<file path="config.mk">
export PLATFORM = ihp-sg13g2
export DESIGN_NAME = fp_norm_shift_pipe
export DESIGN_NICKNAME = d
export VERILOG_FILES = /design/src/rtl/fp_norm_shift_pipe.sv
export SDC_FILE = /design/constraint.sdc
export NUM_CORES = 1
export LEC_CHECK = 0
export BUFFER_PORTS_ARGS = -buffer_cell sg13g2_buf_2
export CAP_MARGIN = 20
export CORE_ASPECT_RATIO = 0.75
export CORE_UTILIZATION = 61
export CTS_CLUSTER_SIZE = 6
export DETAILED_ROUTE_END_ITERATION = 10
export GPL_ROUTABILITY_DRIVEN = 0
export PLACE_DENSITY = 0.85
export SYNTH_ARGS = -nofsm -noshare
export SYNTH_HDL_FRONTEND = slang
export SYNTH_SLANG_ARGS = --single-unit
</file>
<file path="constraint.sdc">
create_clock -name clk -period 3.5 [get_ports clk]
set_input_delay 0.175 -clock clk [delete_from_list [all_inputs] [get_ports clk]]
set_output_delay 0.175 -clock clk [all_outputs]
set_load 0.1 [all_outputs]
</file>
<file path="src/rtl/fp_norm_shift_pipe.sv">
// rtl/fp_norm_shift_pipe.sv - two-stage normalize/carry-correct stage of the FP add/sub datapath
// Optional FP_NORM_SKID_EN: registered in_ready with a one-entry skid buffer ahead of S1.
module fp_norm_shift_pipe #(
  parameter int MANT_W = 23,
  parameter int EXP_W = 8,
  parameter int SHIFT_W = 5,
  localparam int SUM_W = MANT_W + 3
) (
  input  logic               clk,
  input  logic               rst,
  input  logic               in_valid,
  output logic               in_ready,
  input  logic [SUM_W-1:0]   ps_sum,
  input  logic               g,
  input  logic               ps,
  input  logic [EXP_W-1:0]   c_exp,
  input  logic [SHIFT_W-1:0] shift,
  output logic               out_valid,
  input  logic               out_ready,
  output logic [MANT_W-1:0]  norm_m,
  output logic [EXP_W:0]     norm_e,
  output logic               zero_sum,
  output logic               neg_e,
  output logic               ovf_e,
  output logic               r,
  output logic               s
);

  localparam logic [EXP_W:0] OVF_LIM = {1'b0, {EXP_W{1'b1}}};

  logic               v1;
  logic [SUM_W-1:0]   s1_sum;
  logic               s1_g;
  logic               s1_ps;
  logic [EXP_W-1:0]   s1_exp;
  logic [SHIFT_W-1:0] s1_shift;

  logic s2_load;
  logic s1_load;
  logic accept;

  logic               src_valid;
  logic [SUM_W-1:0]   src_sum;
  logic               src_g;
  logic               src_ps;
  logic [EXP_W-1:0]   src_exp;
  logic [SHIFT_W-1:0] src_shift;

  assign s2_load = ~out_valid | out_ready;
  assign s1_load = ~v1 | s2_load;

`ifdef FP_NORM_SKID_EN
  logic               sk_v;
  logic [SUM_W-1:0]   sk_sum;
  logic               sk_g;
  logic               sk_ps;
  logic [EXP_W-1:0]   sk_exp;
  logic [SHIFT_W-1:0] sk_shift;

  // Ready is low exactly while the skid holds a beat, so a full skid never sees a new accept.
  assign in_ready  = ~sk_v;
  assign accept    = in_valid & in_ready;
  assign src_valid = sk_v | accept;
  assign src_sum   = sk_v ? sk_sum   : ps_sum;
  assign src_g     = sk_v ? sk_g     : g;
  assign src_ps    = sk_v ? sk_ps    : ps;
  assign src_exp   = sk_v ? sk_exp   : c_exp;
  assign src_shift = sk_v ? sk_shift : shift;

  always_ff @(posedge clk) begin
    if (rst) begin
      sk_v     <= 1'b0;
      sk_sum   <= '0;
      sk_g     <= 1'b0;
      sk_ps    <= 1'b0;
      sk_exp   <= '0;
      sk_shift <= '0;
    end else if (s1_load) begin
      sk_v <= 1'b0;
    end else if (accept) begin
      sk_v     <= 1'b1;
      sk_sum   <= ps_sum;
      sk_g     <= g;
      sk_ps    <= ps;
      sk_exp   <= c_exp;
      sk_shift <= shift;
    end
  end
`else
  assign in_ready  = s1_load;
  assign accept    = in_valid & in_ready;
  assign src_valid = accept;
  assign src_sum   = ps_sum;
  assign src_g     = g;
  assign src_ps    = ps;
  assign src_exp   = c_exp;
  assign src_shift = shift;
`endif

  always_ff @(posedge clk) begin
    if (rst) begin
      v1       <= 1'b0;
      s1_sum   <= '0;
      s1_g     <= 1'b0;
      s1_ps    <= 1'b0;
      s1_exp   <= '0;
      s1_shift <= '0;
    end else if (s1_load) begin
      v1 <= src_valid;
      if (src_valid) begin
        s1_sum   <= src_sum;
        s1_g     <= src_g;
        s1_ps    <= src_ps;
        s1_exp   <= src_exp;
        s1_shift <= src_shift;
      end
    end
  end

  logic               carry;
  logic               zero_c;
  logic [EXP_W+1:0]   e_wide;
  logic [MANT_W-1:0]  m_c;
  logic               r_c;
  logic               s_c;
  logic               ovf_c;

  // One extra headroom bit keeps c_exp=max plus carry distinguishable from a true negative.
  assign carry  = s1_sum[SUM_W-1];
  assign zero_c = ~|s1_sum;
  assign e_wide = {2'b00, s1_exp}
                - {{(EXP_W+2-SHIFT_W){1'b0}}, s1_shift}
                + {{(EXP_W+1){1'b0}}, carry};
  assign ovf_c  = ~e_wide[EXP_W+1] & (e_wide[EXP_W:0] >= OVF_LIM);

  always_comb begin
    m_c = s1_sum[MANT_W:1];
    r_c = s1_sum[0];
    s_c = s1_g | s1_ps;
    if (carry) begin
      m_c = s1_sum[MANT_W+1:2];
      r_c = s1_sum[1];
      s_c = s1_sum[0] | s1_g | s1_ps;
    end
  end

  always_ff @(posedge clk) begin
    if (rst) begin
      out_valid <= 1'b0;
      norm_m    <= '0;
      norm_e    <= '0;
      zero_sum  <= 1'b0;
      ovf_e     <= 1'b0;
      r         <= 1'b0;
      s         <= 1'b0;
    end else if (s2_load) begin
      out_valid <= v1;
      if (v1) begin
        zero_sum <= zero_c;
        norm_m   <= zero_c ? '0 : m_c;
        norm_e   <= zero_c ? '0 : e_wide[EXP_W:0];
        ovf_e    <= ~zero_c & ovf_c;
        r        <= ~zero_c & r_c;
        s        <= ~zero_c & s_c;
      end
    end
  end

  assign neg_e = norm_e[EXP_W];

endmodule

</file>
==> results of run 1 <==
==> stage by stage <==
| step | hold slack (ns) | total power, uW | util (%) |
|---|---|---|---|
| 2_1_floorplan | 0.2756 | 1476 | - |
| 3_3_place_gp | 0.2827 | 1533 | 73.81 |
| 3_5_place_dp | 0.2946 | 1541 | 73.81 |
| 4_1_cts | 0.0002140 | 2116 | 77.47 |
| 5_1_grt | 0.001144 | 2193 | 79.61 |
| 6_report | 0.02060 | 2119 | 79.61 |
==> cells in the final DEF (no fill, tap or decap), types with 16 or more instances in the layout <==
master	instances
nor2b_1	28
dfrbpq_1	79
nand2_1	97
a21oi_1	102
tiehi	79
buf_2	83
buf_8	16
buf_1	41
nor2_1	65
dlygate4sd3_1	19
==> kinds of logic (layout without fill, tap and decap cells) <==
group | count (synthesis) | after routing | synth area share (%)
and+or+nand+nor | 248 | 248 | 27.19
buffers and inverters | 48 | 171 | 4.826
muxes | 4 | 4 | 0.9416
other | 1 | 79 | 0.09416
AOI/OAI and AO/OA | 120 | 120 | 14.48
DFF | 79 | 79 | 50.21
xor gates and xnor gates | 12 | 12 | 2.260
==> what timing repair did <==
item / CTS / global route
setup buffers: 0 / 0
hold buffers: 3 / 16
setup endpoints to repair: 0 / 0
endpoints found under the hold margin: 3 / 16
==> metal layers <==
layer,global-route usage [%],vias up
Metal5,0,-
Metal4,0.1239,6
Metal3,17.69,99
Metal2,22.49,1761
Metal1,-,2103
==> how the worst max path moves through the flow <==
stage | slack [ns] | to | depth (start not counted)
after floorplan | 1.82 | s1_exp[0] | 8
after global placement | 2.00 | s1_sum[25] | 9
after detailed placement | 1.92 | s1_sum[3] | 9
after CTS | 1.96 | s1_sum[3] | 8
after global routing | 1.80 | s1_sum[3] | 8
final | 1.96 | s1_ps | 8
==> power by group <==
part	total, uW	internal, uW	switching [uW]
logic	252	89.4	162
registers	1300	1270	25.0
clock network	572	345	227
total	2120	1700	415
==> registers in the layout, indices dropped and copies added (netlist names), 5 cells and up <==
| name | count |
|---|---|
| norm_e | 9 |
| s1_sum | 26 |
| s1_shift | 5 |
| norm_m | 23 |
| s1_exp | 8 |
==> cell type report <==
cell class,count,share of cell area (%)
Sequential cell,79,39.84
Clock buffer,17,4.034
Multi-Input combinational cell,384,35.60
Clock inverter,1,0.05603
Inverter,10,0.5603
Timing Repair Buffer,143,14.01
Tie cell,79,5.902
==> critical path, stage by stage (launching register included) <==
cell and delay (ns):
dfrbpq_1 0.17, nand2b_1 0.09, or2_1 0.14, and2_1 0.24, buf_1 0.21, buf_1 0.19, buf_1 0.19, nand2_1 0.10
a21oi_1 0.08
==> metrics.txt, run 1 <==
Post-DRT Antenna Nets 0; number of synthesized register bits 79; Seq. cell area between 3000 and 4000 sq um; core box area 12200 sq um; initial DRC count 269; WL Metal4 roughly 510 microns; Avg WL per Cell between 20 and 25 microns; Ys Warns 1; Critical Path Source Type flop; Hold Crit Endpoint s1_sum[9]; Die ar. approximately 22000 sq um; Cell variety after synth 35; final setup TNS 0 ns; share of cells above drive strength 1 between 15 and 20%; Tapcell Cnt 0; Slew HR just under 90%; Critical Path AT roughly 1.7 ns; max-slew violation count 0; top-count cell post-synth a21oi_1; Max Fclk 650.3 MHz; DR DRC count 0; violated checks fanout limit; total gr overflow 0; Synth Area per Inst 15.05 sq um; deepest clock path buffer count 2; first-pass GRT wire length ~25 mm; Leak Pwr 0.2115 uW; Placed Cells 676; CTS root buf buf_4; number of buffers created by CTS 17; Synth Flop Type dfrbpq_1; Setup crit end kind flop; CP startpoint out_valid; non-filler cells, final 713; Setup-failing EPs final 0; r2r endpoint s1_ps; Slew @ Worst Pin 0.3307 ns; fill cell count ~530; Row Count 25; dpl cell area 9007 sq um; critical path peak fanout 8; Metal3 wire len between 7 and 8 mm; Setup WS pre-CTS 1.919 ns; Tightest Hold Check Type primary input to flop; Final Hold Violating Endpoints 0; IO Port Bufs 83; max-cap viol count 0; hold path cells 3; CTS H-Tree Depth 4; hold_sp ps_sum[9]; post-route cell area 9714 sq um; Synth top area share between 50 and 60%; R2R depth 8; initial antenna violation count 0; CTS tree done; top layer in use Metal5; Final HPWL DP approximately 12 mm; Die Height 132.3 microns; post_cts resized 0; pins over their fanout limit 1; RSZ-0062 raised after global routing no; vias a little under 4000; via/cell ratio roughly 5.6; area delta synth->final 26.04%; Metal2 wire length between 7 and 8 mm; most frequent cells after synthesis 102 x a21oi_1, 97 x nand2_1, 79 x dfrbpq_1, 65 x nor2_1, 34 x buf_1; CTS sink cnt 79; Clock Latency Late Sink approximately 0.33 ns; synth top area cells dfrbpq_1 50%, a21oi_1 12%, nand2_1 9.1%, nor2_1 6.1%, nor2b_1 3.3%; Tot GR Track Use 9.981%; minimum clock period after layout around 1.5 ns; Reg clk slew, reported paths ~0.03 ns; Die Wd roughly 160 microns; critical path type flop to flop; number of diodes 0; First-pass DRT Iterations 4; area of the mapped netlist 7708 sq um; final wirelength around 16 mm; register area share after synthesis between 50 and 60%; PwrDens 218.1 nW/um^2; Syn Inst Count 512; Initial Utilization approximately 63%; peak supply drop between 4 and 5 mV; status finished with violations; setup slack, reg-to-reg between 1.5 and 2 ns; CP required roughly 3.7 ns; Final Cycle Share approximately 44%; cell taking the most area after synthesis dfrbpq_1; worst r2r src out_valid; final setup margin between 1.5 and 2 ns; Setup Skew 0.005390 ns; vias in the first global route between 4000 and 5000; Ports 84; Final nets roughly 760; largest net degree at the start of global routing 17; area taken by multi-input logic gates 3458 sq um
No activity file was read; power rests on OpenSTA's default activity.
==> run 2: changes to the inputs <==
Settings changed: CORE_UTILIZATION 61 to 51, PLACE_DENSITY 0.85 to 0.75.
Clock period 3.5 ns to 1.4 ns, I/O delays scaled along.
==> run 2 against run 1 <==
The flow finishes with violations (fanout limit, setup timing). First-iteration DRC count up 38%. Cell count rose by 12%. Clock skew barely moved. Routed wire length rose by 13%. Hold slack improved by 0.042 ns. Global-route usage shrank 0.14 points. Sequential power rose by 150%. Critical endpoint is now norm_e[8].
==> metrics.txt, run 2 (synthesis gave the netlist of run 1 again) <==
deepest clock path buffer count 2 (unchanged); Critical Path Max Stage Delay 0.26 ns (+0.02 ns); Final nets 828 (+9.1%); CP delay by family, top simple AND/OR/NAND/NOR gates; area delta synth->final 43.08%; PwrDens 599.0 nW/um^2 (+170%); pins over their fanout limit 1 (unchanged); Tot GR Track Use 9.844% (-0.14 points); dpl cell area 9206 sq um (+2.2%); Tightest Hold Check Type primary input to flop; commonest cells after routing, fill and taps aside 102 x a21oi_1, 97 x nand2_1, 96 x buf_2; minimum clock period after layout 1.491 ns (-0.04659 ns); Setup-failing EPs final 4 (+4); max-slew violation count 0 (unchanged); r2r endpoint norm_e[8]; number of diodes 0 (unchanged); Final Hold Violating Endpoints 0 (unchanged); Ports 84 (unchanged); CP max stage cell or4_1; worst r2r src s1_exp[0]; Max Fclk 670.6 MHz (+3.1%); Clock Latency Late Sink 0.30 ns (-0.03 ns); violated checks fanout limit, setup timing; final wirelength 18.13 mm (+13%); leading cell type in the layout, fill and taps excluded a21oi_1; final setup margin -0.09127 ns (-2.053 ns); Slew @ Worst Pin 0.2679 ns (-0.06281 ns); Tapcell Cnt 0 (unchanged); R2R depth 7 (-1); vias in the first global route 4355 (+4.7%); final setup TNS -0.2515 ns (-0.2515 ns); Hold Crit Endpoint out_valid; Initial Utilization 53.33% (-9.8 points); share of cells above drive strength 1 17.84% (+2.3 points); total gr overflow 0 (unchanged); registers with the most flip-flops s1_sum (26), norm_m (23), norm_e (9); Leak Pwr 0.2965 uW (+40%); Critical Path AT 1.65 ns (-0.09 ns); status finished with violations; Setup crit end kind flop; initial antenna violation count 0 (unchanged); CTS root buf buf_8; initial DRC count 371 (+38%); IO Port Bufs 83 (unchanged); First-pass DRT Iterations 5 (+1); post-route cell area 11030 sq um (+14%); via/cell ratio 5.524 (-0.77%); Post-DRT Antenna Nets 0 (unchanged); setup slack, reg-to-reg -0.09 ns (-2.05 ns); Final Cycle Share 106.5% (+63 points); vias 4397 (+11%); Die ar. 25030 sq um (+15%); critical path peak fanout 5 (-3); CTS H-Tree Depth 4 (unchanged); Reg clk slew, reported paths 0.03 ns (about the same); core box area 14450 sq um (+18%); critical path type flop to flop; largest net degree at the start of global routing 17 (unchanged); RSZ-0062 raised after global routing yes; CP bufs+invs 0 (-3); hold_sp out_ready; CP required 1.56 ns (-2.14 ns); number of flip-flops in the largest register 26 (unchanged); CTS sink cnt 79 (unchanged); Setup Skew 0.005515 ns (+0.0001254 ns); Avg WL per Cell 22.78 microns (+1.6%); Cell Chain, Critical Path nand2b_2 > o21ai_1 > xnor2_1 > nand2b_2 > or4_1 > mux2_1 > o21ai_1; hold path cells 3 (unchanged); Slew HR 89.32% (+2.5 points); Row Count 27 (+8.0%); max-cap viol count 0 (unchanged); number of buffers created by CTS 17 (unchanged); Die Height 141.5 microns (+6.9%); DR DRC count 0 (unchanged); CTS tree done; Setup WS pre-CTS -0.04369 ns (-1.963 ns); Die Wd 177.0 microns (+7.4%); peak supply drop 21.08 mV (+390%); Critical Path Source Type flop; Final HPWL DP 12.67 mm (+1.6%); first-pass GRT wire length 27.80 mm (+11%); Top reg by flops s1_sum
[run 2: how the worst max path moves through the flow]
stage	cells after the start	slack [ns]	start	to
finish	7	-0.09	s1_exp[0]	norm_e[8]
CTS	10	-0.01	s1_exp[2]	norm_e[6]
detailed placement	8	-0.04	s1_exp[2]	norm_e[8]
global route	8	-0.17	s1_shift[1]	norm_e[8]
floorplan	8	0.04	out_valid	s1_exp[0]
global placement	8	0.05	s1_exp[2]	norm_e[8]
[run 2: through the flow]
stage               power [uW]  std cells  hold WS [ns]  utilization, %
floorplan                 3691        590        0.1733               -
global placement          3864        695        0.2074           63.70
detailed placement        3880        695        0.2138           63.70
CTS                       6581        781       0.04311           75.07
global route              6805        796       0.06068           76.31
finish                    6605        796       0.06264           76.31
[run 2: final cells by class]
type / count / area (sq um)
Timing Repair Buffer: 212 / 2150
Sequential cell: 79 / 3881
Clock buffer: 31 / 851.0
Inverter: 10 / 54.43
Clock inverter: 1 / 5.443
Multi-Input combinational cell: 384 / 3513
Fill cell: 619 / 3424
Tie cell: 79 / 573.4
[run 2: routing by layer]
layer / wire length [microns] / GRT usage [%] / share of wire, % / vias to the layer above
Metal5: 16 / 0 / 0.088 / -
Metal4: 817 / 0.2564 / 4.5 / 5
Metal3: 8141 / 15.89 / 45 / 163
Metal2: 9157 / 24.19 / 50 / 1972
Metal1: - / - / - / 2257
[run 2: worst register-to-register path, stage delays in order, from the launching register on]
cell	delay, ns
dfrbpq_2	0.19
nand2b_2	0.14
o21ai_1	0.19
xnor2_1	0.16
nand2b_2	0.18
or4_1	0.26
mux2_1	0.13
o21ai_1	0.10
[run 2: what timing repair did]
item | 4_1_cts | 5_1_grt
pin swaps | 10 | 20
setup buffers | 11 | 16
hold buffers | 43 | 0
resized for setup | 2 | 17
endpoints found under the hold margin | 43 | 0
endpoints found under the setup margin | 2 | 10
[run 2: report_power, final]
group          total, uW  switching (uW)  internal (uW)
clock network       2610             786           1820
logic                756             452            304
registers           3240            57.5           3180
==> run 3: changes to the inputs <==
Settings changed: CORE_ASPECT_RATIO 0.75 to not set, PLACE_DENSITY 0.75 to 0.78.
==> run 3 against run 2 <==
The flow still finishes with violations (fanout limit, setup timing). Utilization is 4.3 points lower. Via count is 2.5% lower. Count of clock-buffer cells in the layout stayed put. Design area is 3.3% lower. Critical path depth is 1 higher. Die area is 0.35% lower. Global-route usage is 0.85 points lower. Setup slack better by 0.060 ns. Hold slack worse by 0.039 ns. Register-to-register slack better by 0.06 ns. Cell count is 0.13% lower. Clock skew hardly changed. Critical path type unchanged. Critical endpoint unchanged.
==> metrics.txt, run 3 (synthesis gave the netlist of run 1 again) <==
status finished with violations; violated checks fanout limit, setup timing; CTS tree done; total gr overflow 0 (unchanged); number of buffers created by CTS 17 (unchanged); Ports 84 (unchanged); Final HPWL DP 12.13 mm (-4.3%); CP dominant cell by count mux2_1; Max Fclk 698.5 MHz (+4.2%); max-cap viol count 0 (unchanged); Initial Utilization 52.06% (-1.3 points); Final nets 827 (-0.12%); Tightest Hold Check Type primary input to flop; Clock Latency Late Sink 0.34 ns (+0.04 ns); critical path type flop to flop; Tot GR Track Use 8.997% (-0.85 points); Die ar. 24940 sq um (-0.35%); largest net degree at the start of global routing 17 (unchanged); DR DRC count 0 (unchanged); initial DRC count 211 (-43%); Top reg by flops s1_sum; number of diodes 0 (unchanged); initial antenna violation count 0 (unchanged); CP max stage cell or4_1; final core occ 72.01% (-4.3 points); Avg WL per Cell 21.03 microns (-7.7%); dpl cell area 9157 sq um (-0.53%); share of cells above drive strength 1 17.48% (-0.35 points); Final Cycle Share 102.3% (-4.3 points); Row Count 32 (+19%); Leak Pwr 0.3331 uW (+12%); Setup Skew 0.005870 ns (+0.0003542 ns); leading cell type in the layout, fill and taps excluded a21oi_1; Reg clk slew, reported paths 0.03 ns (about the same); Hold WS 0.02316 ns (-0.03948 ns); commonest cells after routing, fill and taps aside 101 x a21oi_1, 97 x nand2_1, 90 x buf_2; Slew @ Worst Pin 0.2459 ns (-0.02203 ns); CTS H-Tree Depth 4 (unchanged); final wirelength 16.72 mm (-7.8%); CTS sink cnt 79 (unchanged); number of flip-flops in the largest register 26 (unchanged); Slew HR 90.19% (+0.88 points); Final Power 5575 uW (-16%); Critical Path Max Stage Delay 0.26 ns (about the same); Setup-failing EPs final 2 (-2); IO Port Bufs 83 (unchanged); CP required 1.61 ns (+0.05 ns); post-route cell area 10660 sq um (-3.3%); vias 4286 (-2.5%); pins over their fanout limit 1 (unchanged); Die Height 157.9 microns (+12%); area delta synth->final 38.32%; Critical Path Source Type flop; vias in the first global route 4171 (-4.2%); First-pass DRT Iterations 4 (-1); deepest clock path buffer count 2 (unchanged); Die Wd 157.9 microns (-11%); Tapcell Cnt 0 (unchanged); minimum clock period after layout 1.432 ns (-0.05970 ns); Critical Path AT 1.64 ns (about the same); final setup margin -0.03157 ns (+0.05970 ns); Setup WS pre-CTS -0.03400 ns (+0.009689 ns); max-slew violation count 0 (unchanged); peak supply drop 6.600 mV (-69%); first-pass GRT wire length 25.76 mm (-7.3%); Post-DRT Antenna Nets 0 (unchanged); Cell Chain, Critical Path buf_1 > xor2_1 > mux2_1 > and2_1 > nand2b_2 > or4_1 > mux2_1 > o21ai_1; critical path peak fanout 5 (unchanged); Final Hold Violating Endpoints 0 (unchanged); registers with the most flip-flops s1_sum (26), norm_m (23), norm_e (9); PwrDens 522.9 nW/um^2 (-13%); Setup crit end kind flop; core box area 14810 sq um (+2.4%); CTS root buf buf_4; via/cell ratio 5.391 (-2.4%); RSZ-0062 raised after global routing yes
==> run 3: repair_timing <==
item,4_1_cts,5_1_grt
hold buffers,43,0
pin swaps,3,22
gates resized for setup,3,20
hold endpoints to repair,43,0
setup buffers,3,21
setup endpoints to repair,2,7
==> run 3: metal layers <==
layer	track usage, %	wire length, microns	up-vias
Metal1	-	-	2259
Metal2	23.41	8836	1862
Metal3	13.26	6906	163
Metal4	0.5150	974	2
Metal5	0	3	-
==> run 3: layout make-up <==
class                           count  area [sq um]
Tie cell                           79         573.4
Inverter                           10         58.06
Timing Repair Buffer              211          2150
Multi-Input combinational cell    384          3496
Clock inverter                      1         5.443
Clock buffer                       31         493.5
Fill cell                         665          4144
Sequential cell                    79          3885
==> run 3: per-stage QoR <==
step	std cells	setup TNS [ns]
final	795	-0.05816
after global routing	795	-0.6800
after CTS	774	0
after detailed placement	696	-0.03400
after global placement	696	0
after floorplan	590	0
==> run 3: power breakdown <==
part / total (uW) / internal, uW / switching (uW)
Clock: 1590 / 975 / 614
Sequential: 3230 / 3180 / 53.6
Combinational: 753 / 305 / 448
==> run 3: final timing paths <==
path                                start        end  slack, ns  depth (start not counted)
worst max-delay path            s1_exp[1]  norm_e[8]      -0.03                          8
worst min-delay path            out_ready  out_valid       0.02                          3
worst max register to register  s1_exp[1]  norm_e[8]      -0.03                          8
worst min register to register      s1_ps      s1_ps       0.30                          2
==> run 3: worst max-delay path, delay by kind of cell (launching register included) <==
| kind | cells | cell delay (ns) |
|---|---|---|
| compound gates | 1 | 0.07 |
| mux | 2 | 0.28 |
| flops | 1 | 0.19 |
| buf+inv | 1 | 0.12 |
| simple gates | 3 | 0.49 |
| xor+xnor | 1 | 0.17 |
